==> src/rtl/custom_types.sv <==
// Shared types for the 4-bit CPU: opcode and register enums and the 8-bit
// instruction layout with its overlapping operand views.
package custom_types;

  localparam int unsigned DMEM_DEPTH = 16;

  typedef enum logic [3:0] {
    OPCODE_NOP  = 4'h0,
    OPCODE_MOVI = 4'h1,
    OPCODE_ADD  = 4'h2,
    OPCODE_ADDI = 4'h3,
    OPCODE_SUB  = 4'h4,
    OPCODE_SUBI = 4'h5,
    OPCODE_AND  = 4'h6,
    OPCODE_OR   = 4'h7,
    OPCODE_XOR  = 4'h8,
    OPCODE_LSLI = 4'h9,
    OPCODE_LSRI = 4'hA,
    OPCODE_LD   = 4'hB,
    OPCODE_ST   = 4'hC,
    OPCODE_BEQ  = 4'hD,
    OPCODE_BNE  = 4'hE,
    OPCODE_JMP  = 4'hF
  } opcode_t;

  typedef enum logic [1:0] {
    R0 = 2'd0,
    R1 = 2'd1,
    R2 = 2'd2,
    R3 = 2'd3
  } reg_t;

  typedef struct packed {
    reg_t dst;
    reg_t src;
  } regs_t;

  typedef struct packed {
    reg_t       dst;
    logic [1:0] val;
  } imm2_t;

  typedef union packed {
    regs_t      regs;
    imm2_t      imm2;
    logic [3:0] imm4;
  } operand_t;

  typedef struct packed {
    opcode_t  opcode;
    operand_t operand;
  } instruction_t;

endpackage

==> src/rtl/memory.sv <==
// 16-entry memory: synchronous write, combinational read, async clear.
module memory
  import custom_types::*;
#(
  parameter int unsigned WIDTH = 8
) (
  input  logic             clk,
  input  logic             reset,
  input  logic             we,
  input  logic [3:0]       addr,
  input  logic [WIDTH-1:0] wdata,
  output logic [WIDTH-1:0] rdata
);

  logic [WIDTH-1:0] r_mem [DMEM_DEPTH];

  always_ff @(posedge clk or posedge reset) begin
    if (reset) begin
      for (int unsigned i = 0; i < DMEM_DEPTH; i++) r_mem[i] <= '0;
    end else if (we) begin
      r_mem[addr] <= wdata;
    end
  end

  assign rdata = r_mem[addr];

endmodule

==> src/rtl/cpu4_core.sv <==
// Single-cycle 4-bit Harvard CPU with internal 16x4 data memory.
// Define CPU_TRACE_EN to print per-cycle architectural state in simulation.
module cpu4_core
  import custom_types::*;
(
  input  logic         clk,
  input  logic         reset,
  input  instruction_t instr_data,
  output logic [3:0]   instr_addr
);

  logic [3:0] r_pc;
  logic [3:0] r_regs [4];
  logic       r_z;

  opcode_t    w_op;
  logic [1:0] w_dst;
  logic [1:0] w_src;
  logic [3:0] w_val;
  logic [3:0] w_imm4;
  logic [3:0] w_rd;
  logic [3:0] w_rs;
  logic [3:0] w_result;
  logic [3:0] w_dmem_rdata;
  logic [3:0] w_pc_next;
  logic       w_reg_we;
  logic       w_dmem_we;

  assign w_op   = instr_data.opcode;
  assign w_dst  = instr_data.operand.regs.dst;
  assign w_src  = instr_data.operand.regs.src;
  assign w_val  = {2'b00, instr_data.operand.imm2.val};
  assign w_imm4 = instr_data.operand.imm4;
  assign w_rd   = r_regs[w_dst];
  assign w_rs   = r_regs[w_src];

  // Every register-writing opcode also updates Z from the written value.
  always_comb begin
    w_result  = '0;
    w_reg_we  = 1'b0;
    w_dmem_we = 1'b0;
    w_pc_next = r_pc + 4'd1;
    case (w_op)
      OPCODE_NOP:  ;
      OPCODE_MOVI: begin w_result = w_val;                 w_reg_we = 1'b1; end
      OPCODE_ADD:  begin w_result = w_rd + w_rs;           w_reg_we = 1'b1; end
      OPCODE_ADDI: begin w_result = w_rd + w_val;          w_reg_we = 1'b1; end
      OPCODE_SUB:  begin w_result = w_rd - w_rs;           w_reg_we = 1'b1; end
      OPCODE_SUBI: begin w_result = w_rd - w_val;          w_reg_we = 1'b1; end
      OPCODE_AND:  begin w_result = w_rd & w_rs;           w_reg_we = 1'b1; end
      OPCODE_OR:   begin w_result = w_rd | w_rs;           w_reg_we = 1'b1; end
      OPCODE_XOR:  begin w_result = w_rd ^ w_rs;           w_reg_we = 1'b1; end
      OPCODE_LSLI: begin w_result = w_rd << w_val[1:0];    w_reg_we = 1'b1; end
      OPCODE_LSRI: begin w_result = w_rd >> w_val[1:0];    w_reg_we = 1'b1; end
      OPCODE_LD:   begin w_result = w_dmem_rdata;          w_reg_we = 1'b1; end
      OPCODE_ST:   w_dmem_we = 1'b1;
      OPCODE_BEQ:  if (r_z)  w_pc_next = w_imm4;
      OPCODE_BNE:  if (!r_z) w_pc_next = w_imm4;
      OPCODE_JMP:  w_pc_next = w_imm4;
      default:     ;
    endcase
  end

  always_ff @(posedge clk or posedge reset) begin
    if (reset) begin
      r_pc <= '0;
      r_z  <= 1'b0;
      for (int unsigned i = 0; i < 4; i++) r_regs[i] <= '0;
    end else begin
      r_pc <= w_pc_next;
      if (w_reg_we) begin
        r_regs[w_dst] <= w_result;
        r_z           <= (w_result == '0);
      end
    end
  end

  memory #(
    .WIDTH(4)
  ) u_dmem (
    .clk  (clk),
    .reset(reset),
    .we   (w_dmem_we),
    .addr (w_rs),
    .wdata(w_rd),
    .rdata(w_dmem_rdata)
  );

  assign instr_addr = r_pc;

`ifdef CPU_TRACE_EN
  always @(posedge clk) begin
    if (!reset)
      $display("%0t pc=%0d op=%s r0=%0d r1=%0d r2=%0d r3=%0d z=%0d", $time, r_pc,
               w_op.name(), r_regs[0], r_regs[1], r_regs[2], r_regs[3], r_z);
  end
`endif

endmodule

==> config.mk <==
export PLATFORM = asap7
export DESIGN_NAME = cpu4_core
export DESIGN_NICKNAME = d
export VERILOG_FILES = /design/src/rtl/custom_types.sv /design/src/rtl/memory.sv /design/src/rtl/cpu4_core.sv
export SDC_FILE = /design/constraint.sdc
export NUM_CORES = 1
export LEC_CHECK = 0
export BUFFER_PORTS_ARGS = -buffer_cell BUFx2_ASAP7_75t_R
export CORE_MARGIN = 2
export CORE_UTILIZATION = 45
export CORNER = WC
export CTS_BUF_LIST = BUFx8_ASAP7_75t_R
export CTS_CLUSTER_DIAMETER = 50
export DETAILED_ROUTE_END_ITERATION = 6
export GPL_TIMING_DRIVEN = 0
export PLACE_DENSITY = 0.74
export SETUP_SLACK_MARGIN = 5.0
export SYNTH_ARGS = -nofsm -noshare
export SYNTH_HDL_FRONTEND = slang
export SYNTH_SLANG_ARGS = --single-unit
==> constraint.sdc <==
# times in ps, capacitances in fF
create_clock -name clk -period 1260 [get_ports clk]
set_input_delay 0 -clock clk [delete_from_list [all_inputs] [get_ports clk]]
set_output_delay 0 -clock clk [all_outputs]
set_load 1 [all_outputs]
After elaboration in Yosys (flattened, before gate mapping)
Cells that the tools add are included.
{ "totals": {"reg_bits": 85, "latch_bits": 0, "mem_bits_rw": 0, "rom_bits": 0, "inputBits": 10, "output_inout_bits": 4, "memories": 0} }
{ "op_classes": {"n_addsub": 5, "n_mul": 0, "div": 0, "order_cmp": 5, "eq_ne": 15, "n_shift": 2, "n_mux": 21, "bitwise_logic": 6, "n_reduce_logical": 4} }
{ "op_table": {"columns": ["cell", "n"], "rows": [
  ["64-bit bitwise mux", 1],
  ["4-bit one-hot mux with 11 select lines", 1],
  ["4-bit 2-to-1 mux", 10],
  ["4-bit == test (second input constant)", 8],
  ["4-bit binary-select mux with 2-bit select", 2],
  ["4-bit binary-select mux with 4-bit select", 1],
  ["16-bit bitwise mux", 1],
  ["4-bit demux with 4-bit select", 1],
  ["4-bit by 3-bit == test with 1-bit output (second input constant)", 4],
  ["4-bit one-hot mux with 3 select lines", 1],
  ["11-bit OR reduction", 1],
  ["4-bit demux with 2-bit select", 1],
  ["4-bit by 2-bit == test with 1-bit output (second input constant)", 2],
  ["3-bit >= comparator (second input constant)", 2],
  ["2-bit inverter with 3-bit output", 2],
  ["5-bit >= comparator (second input constant)", 1],
  ["5-bit by 1-bit < comparator with 1-bit output (second input constant)", 1],
  ["4-bit inverter with 5-bit output", 1],
  ["4-bit by 1-bit adder with 4-bit output (second input constant)", 1],
  ["4-bit by 2-bit adder with 4-bit output", 1],
  ["4-bit adder", 1],
  ["4-bit AND", 1],
  ["4-bit by 1-bit == test with 1-bit output (second input constant)", 1],
  ["4-bit logical NOT", 1],
  ["9 further kinds", 11]
]} }

Longest topological paths before layout
Gate-level depths: netlist of run 1.
{ "depth": {"depth_word": 10, "mapped_depth": 17, "mapped_depth_nobuf": 14} }

Cells and area by module
A second synthesis of run 1 with hierarchy kept.
{ "unflattened": {"cells_unflattened": 639, "area_unflattened_um2": 85.249} }
{ "modules_own_cells": {"columns": ["module", "n_inst", "cells_each", "area_each_um2", "seq_area_each_um2"], "rows": [
  ["memory", 1, 366, 52.182, 24.261],
  ["cpu4_core", 1, 273, 33.067, 7.961]
]} }

Worst setup path after synthesis of run 1
No wires, ideal clock.
{ "synth_timing": {"path_type": "flip-flop to flip-flop", "from": "register r_regs[5] in the netlist's numbering", "to": "register r_z", "setup_time_ps": 33.0, "arrival_time_ps": 729.2, "required_time_ps": 1227.0, "setup_slack_ps": 497.8, "path_stages_with_launch": 17, "n_path_buf": 2, "cell_sequence": "DFFASRHQNx1 -> AND2x4 -> AO211x2 -> NAND2x1 -> BUFx2 -> OR3x1 -> AND3x1 -> FAx1 -> INVx1 -> AO21x1 -> OA211x2 -> AOI211x1 -> AND3x1 -> AND3x1 -> AND4x1 -> AO32x1 -> BUFx3"} }
{ "synth_between": {"elab_chain_cells": 9} }
{ "synth_lines": {"columns": ["element", "line_no", "text"], "rows": [
  ["from (decl)", "cpu4_core.sv:13", "logic [3:0] r_regs [4];"],
  ["from (signal, indexed assignment)", "cpu4_core.sv:72", "r_regs[w_dst] <= w_result;"],
  ["4-bit binary-select mux with 2-bit select", "cpu4_core.sv:35", "assign w_rs = r_regs[w_src];"],
  ["4-bit 2-to-1 mux (not written as such) (2 in a row)", "cpu4_core.sv:35", null],
  ["4-bit inverter with 5-bit output (not written as such)", "memory.sv:25", "assign rdata = r_mem[addr];"],
  ["4-bit binary-select mux with 4-bit select", "memory.sv:25", null],
  ["4-bit 2-to-1 mux (not written as such) (2 in a row)", "memory.sv:25", null],
  ["4-bit one-hot mux with 11 select lines *", "cpu4_core.sv:43", "case (w_op)"],
  ["4-bit logical NOT *", "cpu4_core.sv:73", "r_z <= (w_result == '0);"],
  ["to (signal assigned)", "cpu4_core.sv:73", null],
  ["to (decl)", "cpu4_core.sv:14", "logic r_z;"]
]} }
Every way passes the cells marked *; elsewhere a longest branch is shown, timed or not. The select of a mux whose other input is x is not followed.
A chain may end at the register's enable or synchronous reset.

Final worst setup path of run 1
Ends and elaborated chain as after synthesis.

==> reports/qor.csv, run 1 <==
stage,metric,value,unit
floorplan,num_io_pins,14,
route,drt_iter0_drc,195,
route,remaining_drc_errors,0,
clock_tree,cts_hold_buf,6,
critical_path,end_kind,register,
synthesis,synth.avg_cell_area,0.1392,sq um
placed_design,routabilityCongestion,0.5732,
critical_path,worstPathMaxFanout,10,
synthesis,yosys_warnings,1,
floorplan,rows,50,
power_and_ir_drop,power,242.9,uW
route,wl,1.924,mm
clock_tree,cts_made_buffers,9,
power_and_ir_drop,vdd_drop_max,615.6,uV
synthesis,synth_area_leaders,"DFFASRHQNx1, OA21x2, NAND2x1, AOI211x1, AO21x1",
synthesis,syn_area,85.63,sq um
timing,skew,6.549,ps
cells_and_area,area_growth_syn_to_layout,12.86,%
critical_path,crit_path_end,r_z,
timing,worst_pin_slew,161.6,ps
cells_and_area,stdcell_count,834,
placed_design,post-dp-hpwl,1.392,mm
synthesis,yosys.cell_types.count,40,
power_and_ir_drop,p_leak,0.9676,uW
floorplan,dieWidth,17.79,um
critical_path,cp.required,1310,ps
critical_path,critPathLaunch,r_regs[5],
route,firstDrtPassIters,4,
timing,hold_viol_final,0,
global_route,grt_util_all_layers,7.337,%
clock_tree,cts_resized,0,
critical_path,critPathKind,reg -> reg,
synthesis,post-synth-top-area-fraction,37.63,%
clock_tree,cts_sinks,85,
timing,post-route-period-util,67.97,%
timing,rsz0062_at_grt,no,
critical_path,cp.buffers_inverters,3,
timing,max_freq,1168,MHz
timing,tns,0,ps
clock_tree,cts_setup_buffers,0,
clock_tree,cts-root-buf,BUFx8,
hold_path,hold_class,in -> async,
critical_path,startpoint_type,register,
cells_and_area,drive_gt1_share,36.78,%
global_route,grt_pass1_wl,3.059,mm
critical_path,r2r-start,r_regs[5],
floorplan,initial_core_util,46.24,%
global_route,grt_start_max_net_pins,40,
clock_tree,tritoncts,built,
critical_path,critical-path-top-delay-family,simple AND/OR/NAND/NOR gates,
critical_path,r2r_slack,404,ps
synthesis,ys_async_sr_fraction,100.0,%
synthesis,synth_flop_cell,DFFASRHQNx1,
route,wl_per_cell,2.307,um
global_route,overflow,0,
power_and_ir_drop,powerDensity,2513,nW/um^2
job,cap_viol_max_count,0,
clock_tree,cts_buffer_depth,2,
critical_path,cp_slowest_cell,DFFASRHQNx1,
timing,setup_viol,0,
clock_tree,clk_latency,81,ps
cells_and_area,final_nets,740,
floorplan,die_h,17.79,um
critical_path,worst_ep_arrival_time,907,ps
placed_design,place.port_buffers,11,
status,status,completed,
global_route,grt_pass1_vias,5849,
critical_path,crit_path_cell_trace,"AND2x4, AO211x2, NAND2x1, BUFx2, OR3x1, AND3x1, FAx1, INVx1, AO21x1, OA211x2, AOI211x1, AND3x1, AND3x1, AND4x1, AO32x1, BUFx3",
clock_tree,path_clk_slew,31,ps
synthesis,synth_seq_cells,85,
timing,whs,4.477,ps
critical_path,cp_common_cell,AND3x1,
timing,drv_slew,0,
synthesis,yosysTopAreaCell,DFFASRHQNx1,
critical_path,max_stage_delay,115,ps
timing,slew_headroom,49.51,%
clock_tree,h-tree-depth,3,
critical_path,r2r_cells,16,
route,ant_nets,0,
route,viasPerCell,7.753,
cells_and_area,antenna_cells,0,
placed_design,dp_cells,812,
critical_path,cp.depth,16,
critical_path,timing.rr.end,r_z,
cells_and_area,fillCellCount,924,
timing,fin_crit,856.4,ps
synthesis,netlist_instances,615,
route,num_vias,6466,
floorplan,core_area,185.2,sq um
synthesis,seq_area_frac_synth,37.63,%
floorplan,die-area,316.6,sq um
-- sequential cells by signal, summed over array words and instances, names as in the netlist --
name / count
r_z: 1
r_regs: 16
instr_addr: 4
u_dmem.r_mem: 64
-- where the power goes --
part | switching [uW] | total [uW] | leakage, uW | internal [uW]
clock network | 25.5 | 47.4 | 0.0416 | 21.8
registers | 12.6 | 93.8 | 0.247 | 81.0
logic | 49.3 | 102 | 0.679 | 51.7
-- per-stage QoR --
step	setup WS [ps]	util (%)	instance area [sq um]
5_1_grt	373.6	52.19	96.64
3_5_place_dp	424.1	50.61	93.71
3_3_place_gp	431.0	50.24	93.02
2_1_floorplan	497.8	-	89.30
4_1_cts	414.5	52.19	96.64
6_report	403.6	52.19	96.64
-- cells in the final DEF (no fill, tap or decap), types with 4 or more instances in the layout --
cell type,Yosys,final
INVx1,27,26
AND2x4,5,5
AO21x1,29,29
AO32x1,4,4
OAI21x1,4,4
AND3x1,19,19
BUFx8,0,9
OR2x2,7,7
AO221x1,6,6
OA33x2,8,8
NOR2x1,11,11
BUFx2,26,43
AOI211x1,25,25
OA211x2,20,20
OR3x1,17,17
NAND2x1,124,124
AND2x2,26,26
INVx3,1,4
AO211x2,7,7
OR5x1,4,4
OA21x2,107,107
TIEHIx1,1,85
OR4x1,5,5
AND4x1,9,9
XNOR2x2,5,5
DFFASRHQNx1,85,85
BUFx3,14,14
-- routing by layer --
layer  track usage [%]  wire length, um  vias up
M1                   -                -     2317
M2               17.26              682     3574
M3               14.73              953      513
M4               1.402              230       62
M5               2.284               57        0
M6                   0                0        0
M7                   0                0        -
-- tightest hold or removal path, stage by stage --
cell	delay (ps)
BUFx2	23
BUFx2	26
BUFx2	30
INVx4	12
BUFx16f	31
-- cells in the mapped netlist, types with 6 or more instances --
cell	instances
AOI211x1	25
DFFASRHQNx1	85
OA33x2	8
OA211x2	20
AND4x1	9
AO21x1	29
AND2x2	26
NAND2x1	124
AO211x2	7
AND3x1	19
INVx1	27
AO221x1	6
NOR2x1	11
OA21x2	107
OR3x1	17
OR2x2	7
BUFx3	14
BUFx2	26
-- how the worst min path moves through the flow --
| stage | slack [ps] | depth (start not counted) | endpoint |
|---|---|---|---|
| finish | 4 | 5 | r_regs[8] |
| CTS | 6 | 5 | r_regs[14] |
| global placement | 54 | 2 | instr_addr[2] |
| detailed placement | 17 | 2 | r_regs[10] |
| global route | 4 | 5 | r_regs[14] |
| floorplan | 11 | 1 | instr_addr[2] |
-- final cells by class --
cell class	count	area (sq um)	share of cell area, %
buffer	42	3.383	3.500
clock buffer	9	1.575	1.629
clock inverter	7	0.9185	0.9505
inverter	29	1.356	1.403
multi-input combinational	458	48.67	50.36
sequential	85	32.22	33.34
tap	100	2.916	3.018
tie	85	3.718	3.847
timing repair buffer	19	1.881	1.946
-- cells by family (layout without fill, tap and decap cells) --
group	count (synthesis)	count (layout)	share of synthesized area (%)
xor+xnor	8	8	1.549
buf+inv	71	106	5.483
compound gates	218	218	30.48
simple gates	230	230	24.42
flops	85	85	37.63
other cells	1	85	0.05108
fa+ha+maj	2	2	0.3916
No activity file was read; power rests on OpenSTA's default activity.
==> run 2: changes to the inputs <==
PLACE_DENSITY = 0.76   (was 0.74)
clock period = 710 ps   (was 1260 ps; I/O delays follow)
==> run 2 against run 1 <==
The run now ends with setup timing unresolved. Sequential power increased by 77%. Cell area increased by 1.8%. Critical endpoint unchanged. Via count increased by 2.6%. Global-route usage about the same. Core utilization increased by 0.94 points. Clock skew decreased by 0.47 ps. Non-clock buffer count increased by 20. Maximum frequency increased by 18%. Total power increased by 81%. First-iteration DRC count increased by 15%. Largest cell class unchanged.
==> reports/qor.csv, run 2 (same netlist as run 1, synthesis figures left out) <==
stage,metric,value,unit,change
cells_and_area,fillCellCount,923,,was 924
timing,post-route-period-util,102.4,%,was 67.97%
critical_path,cp_slowest_cell,DFFASRHQNx1,,unchanged
global_route,overflow,0,,unchanged
power_and_ir_drop,powerDensity,4465,nW/um^2,was 2513 nW/um^2
clock_tree,tritoncts,built,,unchanged
global_route,grt_pass1_vias,5861,,was 5849
timing,rsz0062_at_grt,yes,,was no
cells_and_area,largest_register_ffs,64,,unchanged
timing,fin_crit,727.3,ps,was 856.4 ps
timing,hold_viol_final,0,,unchanged
route,viasPerCell,7.768,,was 7.753
clock_tree,path_clk_slew,26,ps,was 31 ps
timing,setup_slack,-17.30,ps,was 403.6 ps
clock_tree,clk_latency,81,ps,about the same
cells_and_area,fin_util,53.13,%,was 52.19%
global_route,grt_start_max_net_pins,43,,was 40
cells_and_area,drive_gt1_share,39.26,%,was 36.78%
route,dr_wl_m4,255,um,was 230 um
floorplan,die-area,316.6,sq um,unchanged
timing,worst_pin_slew,165.5,ps,was 161.6 ps
cells_and_area,area_growth_syn_to_layout,14.88,%,was 12.86%
placed_design,place_area,93.72,sq um,was 93.71 sq um
timing,drv_slew,0,,unchanged
route,wl_m3,978,um,was 953 um
critical_path,cp.buffers_inverters,1,,was 3
status,status,finished with violations,,was completed
critical_path,cp.required,759,ps,was 1310 ps
power_and_ir_drop,p_leak,0.9968,uW,was 0.9676 uW
cells_and_area,final_nets,760,,was 740
global_route,grt_util_all_layers,7.347,%,was 7.337%
floorplan,num_io_pins,14,,unchanged
critical_path,critPathKind,reg -> reg,,unchanged
critical_path,critical-path-top-delay-family,simple AND/OR/NAND/NOR gates,,unchanged
cells_and_area,antenna_cells,0,,unchanged
floorplan,dieWidth,17.79,um,unchanged
critical_path,end_kind,register,,unchanged
route,ant_nets,0,,unchanged
timing,slew_headroom,48.30,%,was 49.51%
job,cap_viol_max_count,0,,unchanged
placed_design,routabilityCongestion,0.5730,,was 0.5732
floorplan,rows,50,,unchanged
critical_path,worst_ep_arrival_time,776,ps,was 907 ps
global_route,grt_pass1_wl,3.046,mm,was 3.059 mm
floorplan,die_h,17.79,um,unchanged
timing,setup_viol,1,,was 0
timing,skew,6.083,ps,was 6.549 ps
route,num_vias,6634,,was 6466
route,remaining_drc_errors,0,,unchanged
timing,max_freq,1375,MHz,was 1168 MHz
floorplan,core_area,185.2,sq um,unchanged
floorplan,initial_core_util,46.24,%,unchanged
route,wl_per_cell,2.301,um,was 2.307 um
clock_tree,cts_sinks,85,,unchanged
cells_and_area,final_cell_mix,"NAND2x1, OA21x2, DFFASRHQNx1, TIEHIx1, BUFx2",,unchanged
cells_and_area,final_common_cell,NAND2x1,,unchanged
clock_tree,cts_made_buffers,9,,unchanged
timing,tns,-17.30,ps,was 0 ps
critical_path,max_stage_delay,111,ps,was 115 ps
clock_tree,h-tree-depth,3,,unchanged
route,drt_iter0_drc,224,,was 195
placed_design,place.port_buffers,11,,unchanged
critical_path,cp_common_cell,AND3x2,,was AND3x1
route,wl_m2,686,um,was 682 um
hold_path,hold_class,in -> async,,unchanged
route,wl,1.965,mm,was 1.924 mm
clock_tree,cts_buffer_depth,2,,unchanged
status,violations,setup timing,,
critical_path,startpoint_type,register,,unchanged
placed_design,post-dp-hpwl,1.413,mm,was 1.392 mm
critical_path,worstPathMaxFanout,9,,was 10
clock_tree,cts-root-buf,BUFx8,,unchanged
cells_and_area,stdcell_area,98.37,sq um,was 96.64 sq um
placed_design,dpl_worst_slack,-107.6,ps,was 424.1 ps
route,firstDrtPassIters,4,,unchanged
critical_path,crit_path_cell_trace,"AO211x2, AND2x4, OR2x2, AND3x2, FAx1, INVx1, AO21x1, OA211x2, AOI211x1, AND3x2, AND3x1, AND4x1, AO32x1",,"was AND2x4, AO211x2, NAND2x1, BUFx2, OR3x1, AND3x1, FAx1, INVx1, AO21x1, OA211x2, AOI211x1, AND3x1, AND3x1, AND4x1, AO32x1, BUFx3"
power_and_ir_drop,vdd_drop_max,1453,uV,was 615.6 uV
cells_and_area,regMostFlops,u_dmem.r_mem,,unchanged
[run 2: cell types whose count changed in the layout (fill, tap and decap cells not counted), sizes merged]
cell,previous run,this run
CKINVDC,1,0
BUF,70,91
[run 2: through the flow]
stage | hold WS [ps] | total power (uW) | cells
floorplan | 10.59 | 319.5 | 699
global placement | 52.61 | 343.9 | 810
global route | 4.594 | 452.6 | 854
detailed placement | 16.09 | 346.5 | 812
CTS | 3.776 | 435.7 | 849
finish | 5.951 | 439.3 | 854
[run 2: area by class of cell]
type | count | area [sq um] | area share [%]
Tap cell | 100 | 2.916 | 2.964
Sequential cell | 85 | 32.22 | 32.76
Inverter | 29 | 1.371 | 1.393
Tie cell | 85 | 3.718 | 3.779
Timing Repair Buffer | 41 | 3.499 | 3.557
Clock inverter | 6 | 0.5540 | 0.5632
Multi-Input combinational cell | 458 | 48.87 | 49.68
Buffer | 40 | 3.470 | 3.527
Clock buffer | 10 | 1.750 | 1.779
[run 2: worst paths after layout]
path                             startpoint                to  slack (ps)  cells past startpoint
hold reg to reg            u_dmem.r_mem[44]  u_dmem.r_mem[44]         103                      2
min in group clk              instr_data[2]     instr_addr[2]          20                      4
hold / removal                        reset         r_regs[6]           6                      5
setup / recovery                  r_regs[9]               r_z         -17                     13
setup reg to reg                  r_regs[9]               r_z         -17                     13
max in group asynchronous             reset  u_dmem.r_mem[37]         612                      6
[run 2: layer usage]
metal	GRT usage, %	part of all wire (%)
M7	0	0
M6	0	0
M5	1.907	2.3
M4	1.646	13
M3	14.84	50
M2	17.29	35
[run 2: tightest hold or removal path: cells and delay by family]
family   cells  cell delay (ps)
buf+inv      5              122
[run 2: report_power, final]
part	leakage (uW)	internal (uW)	total, uW	switching (uW)
sequential	0.247	144	166	21.7
combinational	0.708	97.2	189	91.3
clock	0.0422	41.1	84.2	43.1
total	0.997	282	439	156
[run 2: timing repair]
| action | 4_1_cts | 5_1_grt |
|---|---|---|
| endpoints found under the hold margin | 45 | 0 |
| setup buffers | 17 | 5 |
| hold buffers | 6 | 0 |
| setup endpoints to repair | 5 | 3 |
| pin swaps | 9 | 5 |
| resized for setup | 10 | 2 |
==> run 3: changes to the inputs <==
BUFFER_PORTS_ARGS = -buffer_cell BUFx4_ASAP7_75t_R   (was -buffer_cell BUFx2_ASAP7_75t_R)
==> run 3 against run 2 <==
The flow still finishes with violations (setup timing). Non-clock buffer count increased by 3. Cell count increased by 0.35%. Register-to-register slack improved by 16 ps. Largest power group unchanged. Combinational power about the same. Clock power about the same. Routed wire length decreased by 1.7%. Critical endpoint unchanged. First-iteration DRC count increased by 6.3%. Worst setup slack improved by 16 ps. Critical path depth increased by 2. Sequential cell count unchanged. Maximum frequency increased by 2.2%.
==> reports/qor.csv, run 3 (same netlist as run 1, synthesis figures left out) <==
stage,metric,value,unit,change
timing,setup_slack,-1.546,ps,was -17.30 ps
timing,whs,2.408,ps,was 5.951 ps
status,status,finished with violations,,unchanged
cells_and_area,largest_register_ffs,64,,unchanged
route,dr_wl_m4,243,um,was 255 um
cells_and_area,final_cell_mix,"NAND2x1, OA21x2, DFFASRHQNx1, TIEHIx1, BUFx2",,unchanged
route,ant_nets,0,,unchanged
timing,rsz0062_at_grt,yes,,unchanged
timing,skew,5.700,ps,was 6.083 ps
clock_tree,path_clk_slew,26,ps,about the same
critical_path,worstPathMaxFanout,5,,was 9
hold_path,hold_class,in -> reg,,was in -> async
clock_tree,cts_made_buffers,9,,unchanged
cells_and_area,drive_gt1_share,39.50,%,was 39.26%
floorplan,dieWidth,17.79,um,unchanged
power_and_ir_drop,p_leak,1.010,uW,was 0.9968 uW
route,viasPerCell,7.659,,was 7.768
route,remaining_drc_errors,0,,unchanged
timing,drv_slew,0,,unchanged
cells_and_area,final_nets,763,,was 760
placed_design,routabilityCongestion,0.5774,,was 0.5730
clock_tree,cts_buffer_depth,2,,unchanged
global_route,grt_util_all_layers,7.188,%,was 7.347%
cells_and_area,fillCellCount,914,,was 923
floorplan,die-area,316.6,sq um,unchanged
cells_and_area,regMostFlops,u_dmem.r_mem,,unchanged
status,violations,setup timing,,unchanged
critical_path,worst_ep_arrival_time,761,ps,was 776 ps
clock_tree,tritoncts,built,,unchanged
cells_and_area,stdcell_count,857,,was 854
route,wl,1.932,mm,was 1.965 mm
critical_path,startpoint_type,register,,unchanged
cells_and_area,area_growth_syn_to_layout,15.56,%,was 14.88%
route,num_vias,6564,,was 6634
timing,hold_viol_final,0,,unchanged
power_and_ir_drop,powerDensity,4463,nW/um^2,was 4465 nW/um^2
critical_path,cp.required,760,ps,was 759 ps
global_route,grt_start_max_net_pins,42,,was 43
clock_tree,cts_sinks,85,,unchanged
route,wl_m3,956,um,was 978 um
route,firstDrtPassIters,4,,unchanged
critical_path,critPathKind,reg -> reg,,unchanged
clock_tree,h-tree-depth,3,,unchanged
floorplan,rows,50,,unchanged
cells_and_area,final_common_cell,NAND2x1,,unchanged
timing,post-route-period-util,100.2,%,was 102.4%
clock_tree,cts-root-buf,BUFx8,,unchanged
global_route,grt_pass1_wl,2.983,mm,was 3.046 mm
global_route,overflow,0,,unchanged
placed_design,dp_cells,812,,unchanged
critical_path,end_kind,register,,unchanged
floorplan,die_h,17.79,um,unchanged
timing,worst_pin_slew,165.0,ps,was 165.5 ps
route,wl_per_cell,2.254,um,was 2.301 um
placed_design,post-dp-hpwl,1.397,mm,was 1.413 mm
power_and_ir_drop,vdd_drop_max,1448,uV,was 1453 uV
floorplan,core_area,185.2,sq um,unchanged
floorplan,num_io_pins,14,,unchanged
clock_tree,clk_latency,81,ps,about the same
route,drt_iter0_drc,238,,was 224
timing,fin_crit,711.5,ps,was 727.3 ps
timing,setup_viol,1,,unchanged
cells_and_area,antenna_cells,0,,unchanged
global_route,grt_pass1_vias,5754,,was 5861
timing,max_freq,1405,MHz,was 1375 MHz
job,cap_viol_max_count,0,,unchanged
timing,slew_headroom,48.42,%,was 48.30%
floorplan,initial_core_util,46.24,%,unchanged
placed_design,place.port_buffers,11,,unchanged
route,wl_m2,689,um,was 686 um
## run 3: cell types whose count changed in the layout (fill, tap and decap cells not counted), sizes merged
cell / previous run / this run
BUF: 91 / 94
## run 3: repair_timing
action / 4_1_cts / 5_1_grt
hold buffers: 5 / 0
setup endpoints to repair: 5 / 2
resized for setup: 9 / 4
endpoints found under the hold margin: 45 / 0
setup buffers: 19 / 8
pin swaps: 11 / 13
## run 3: worst paths after layout
check	start	endpoint	slack, ps	cells after the start
min in group asynchronous	reset	r_regs[14]	17	5
worst min register to register	u_dmem.r_mem[16]	u_dmem.r_mem[16]	103	2
worst min-delay path	instr_data[3]	instr_addr[3]	2	3
worst max-delay path	r_regs[0]	r_z	-2	15
max in group asynchronous	reset	u_dmem.r_mem[33]	605	6
worst max register to register	r_regs[0]	r_z	-2	15
## run 3: power by group
part | internal [uW] | total [uW] | switching [uW]
registers | 144 | 165 | 21.2
logic | 101 | 192 | 91.2
clock network | 41.1 | 83.9 | 42.7
## run 3: layout make-up
type	instances	area (sq um)	share of cell area (%)
Tap cell	100	2.916	2.947
Inverter	29	1.371	1.385
Timing Repair Buffer	45	4.228	4.273
Tie cell	85	3.718	3.757
Clock inverter	6	0.5540	0.5599
Buffer	39	3.324	3.359
Sequential cell	85	32.22	32.56
Clock buffer	10	1.750	1.768
Multi-Input combinational cell	458	48.87	49.39
## run 3: layer usage
layer / share of wire (%) / GRT usage [%]
M2: 36 / 17.55
M3: 49 / 14.13
M4: 13 / 1.353
M5: 2.2 / 1.957
M6: 0 / 0
M7: 0 / 0
## run 3: per-stage QoR
stage	setup TNS (ps)	total power [uW]	area, sq um	utilization [%]	setup slack [ps]
global placement	-116.5	345.9	93.36	50.42	-102.5
detailed placement	-122.3	348.3	94.04	50.79	-104.0
CTS	-9.413	438.1	98.27	53.07	-9.413
finish	-1.546	441.6	98.95	53.44	-1.546
floorplan	-32.58	319.5	89.32	-	-32.58
global route	-26.01	455.7	98.95	53.44	-26.01
## run 3: critical path: stages (launching register included)
cell and delay [ps]:
DFFASRHQNx1 103, BUFx3 40, AND2x2 30, AO211x2 41, NAND2x2 29, AO221x1 37, BUFx3 30, FAx1 56
INVx1 25, AO21x1 33, OA211x2 57, AOI211x1 25, AND3x2 48, AND3x1 37, AND4x1 51, AO32x1 39
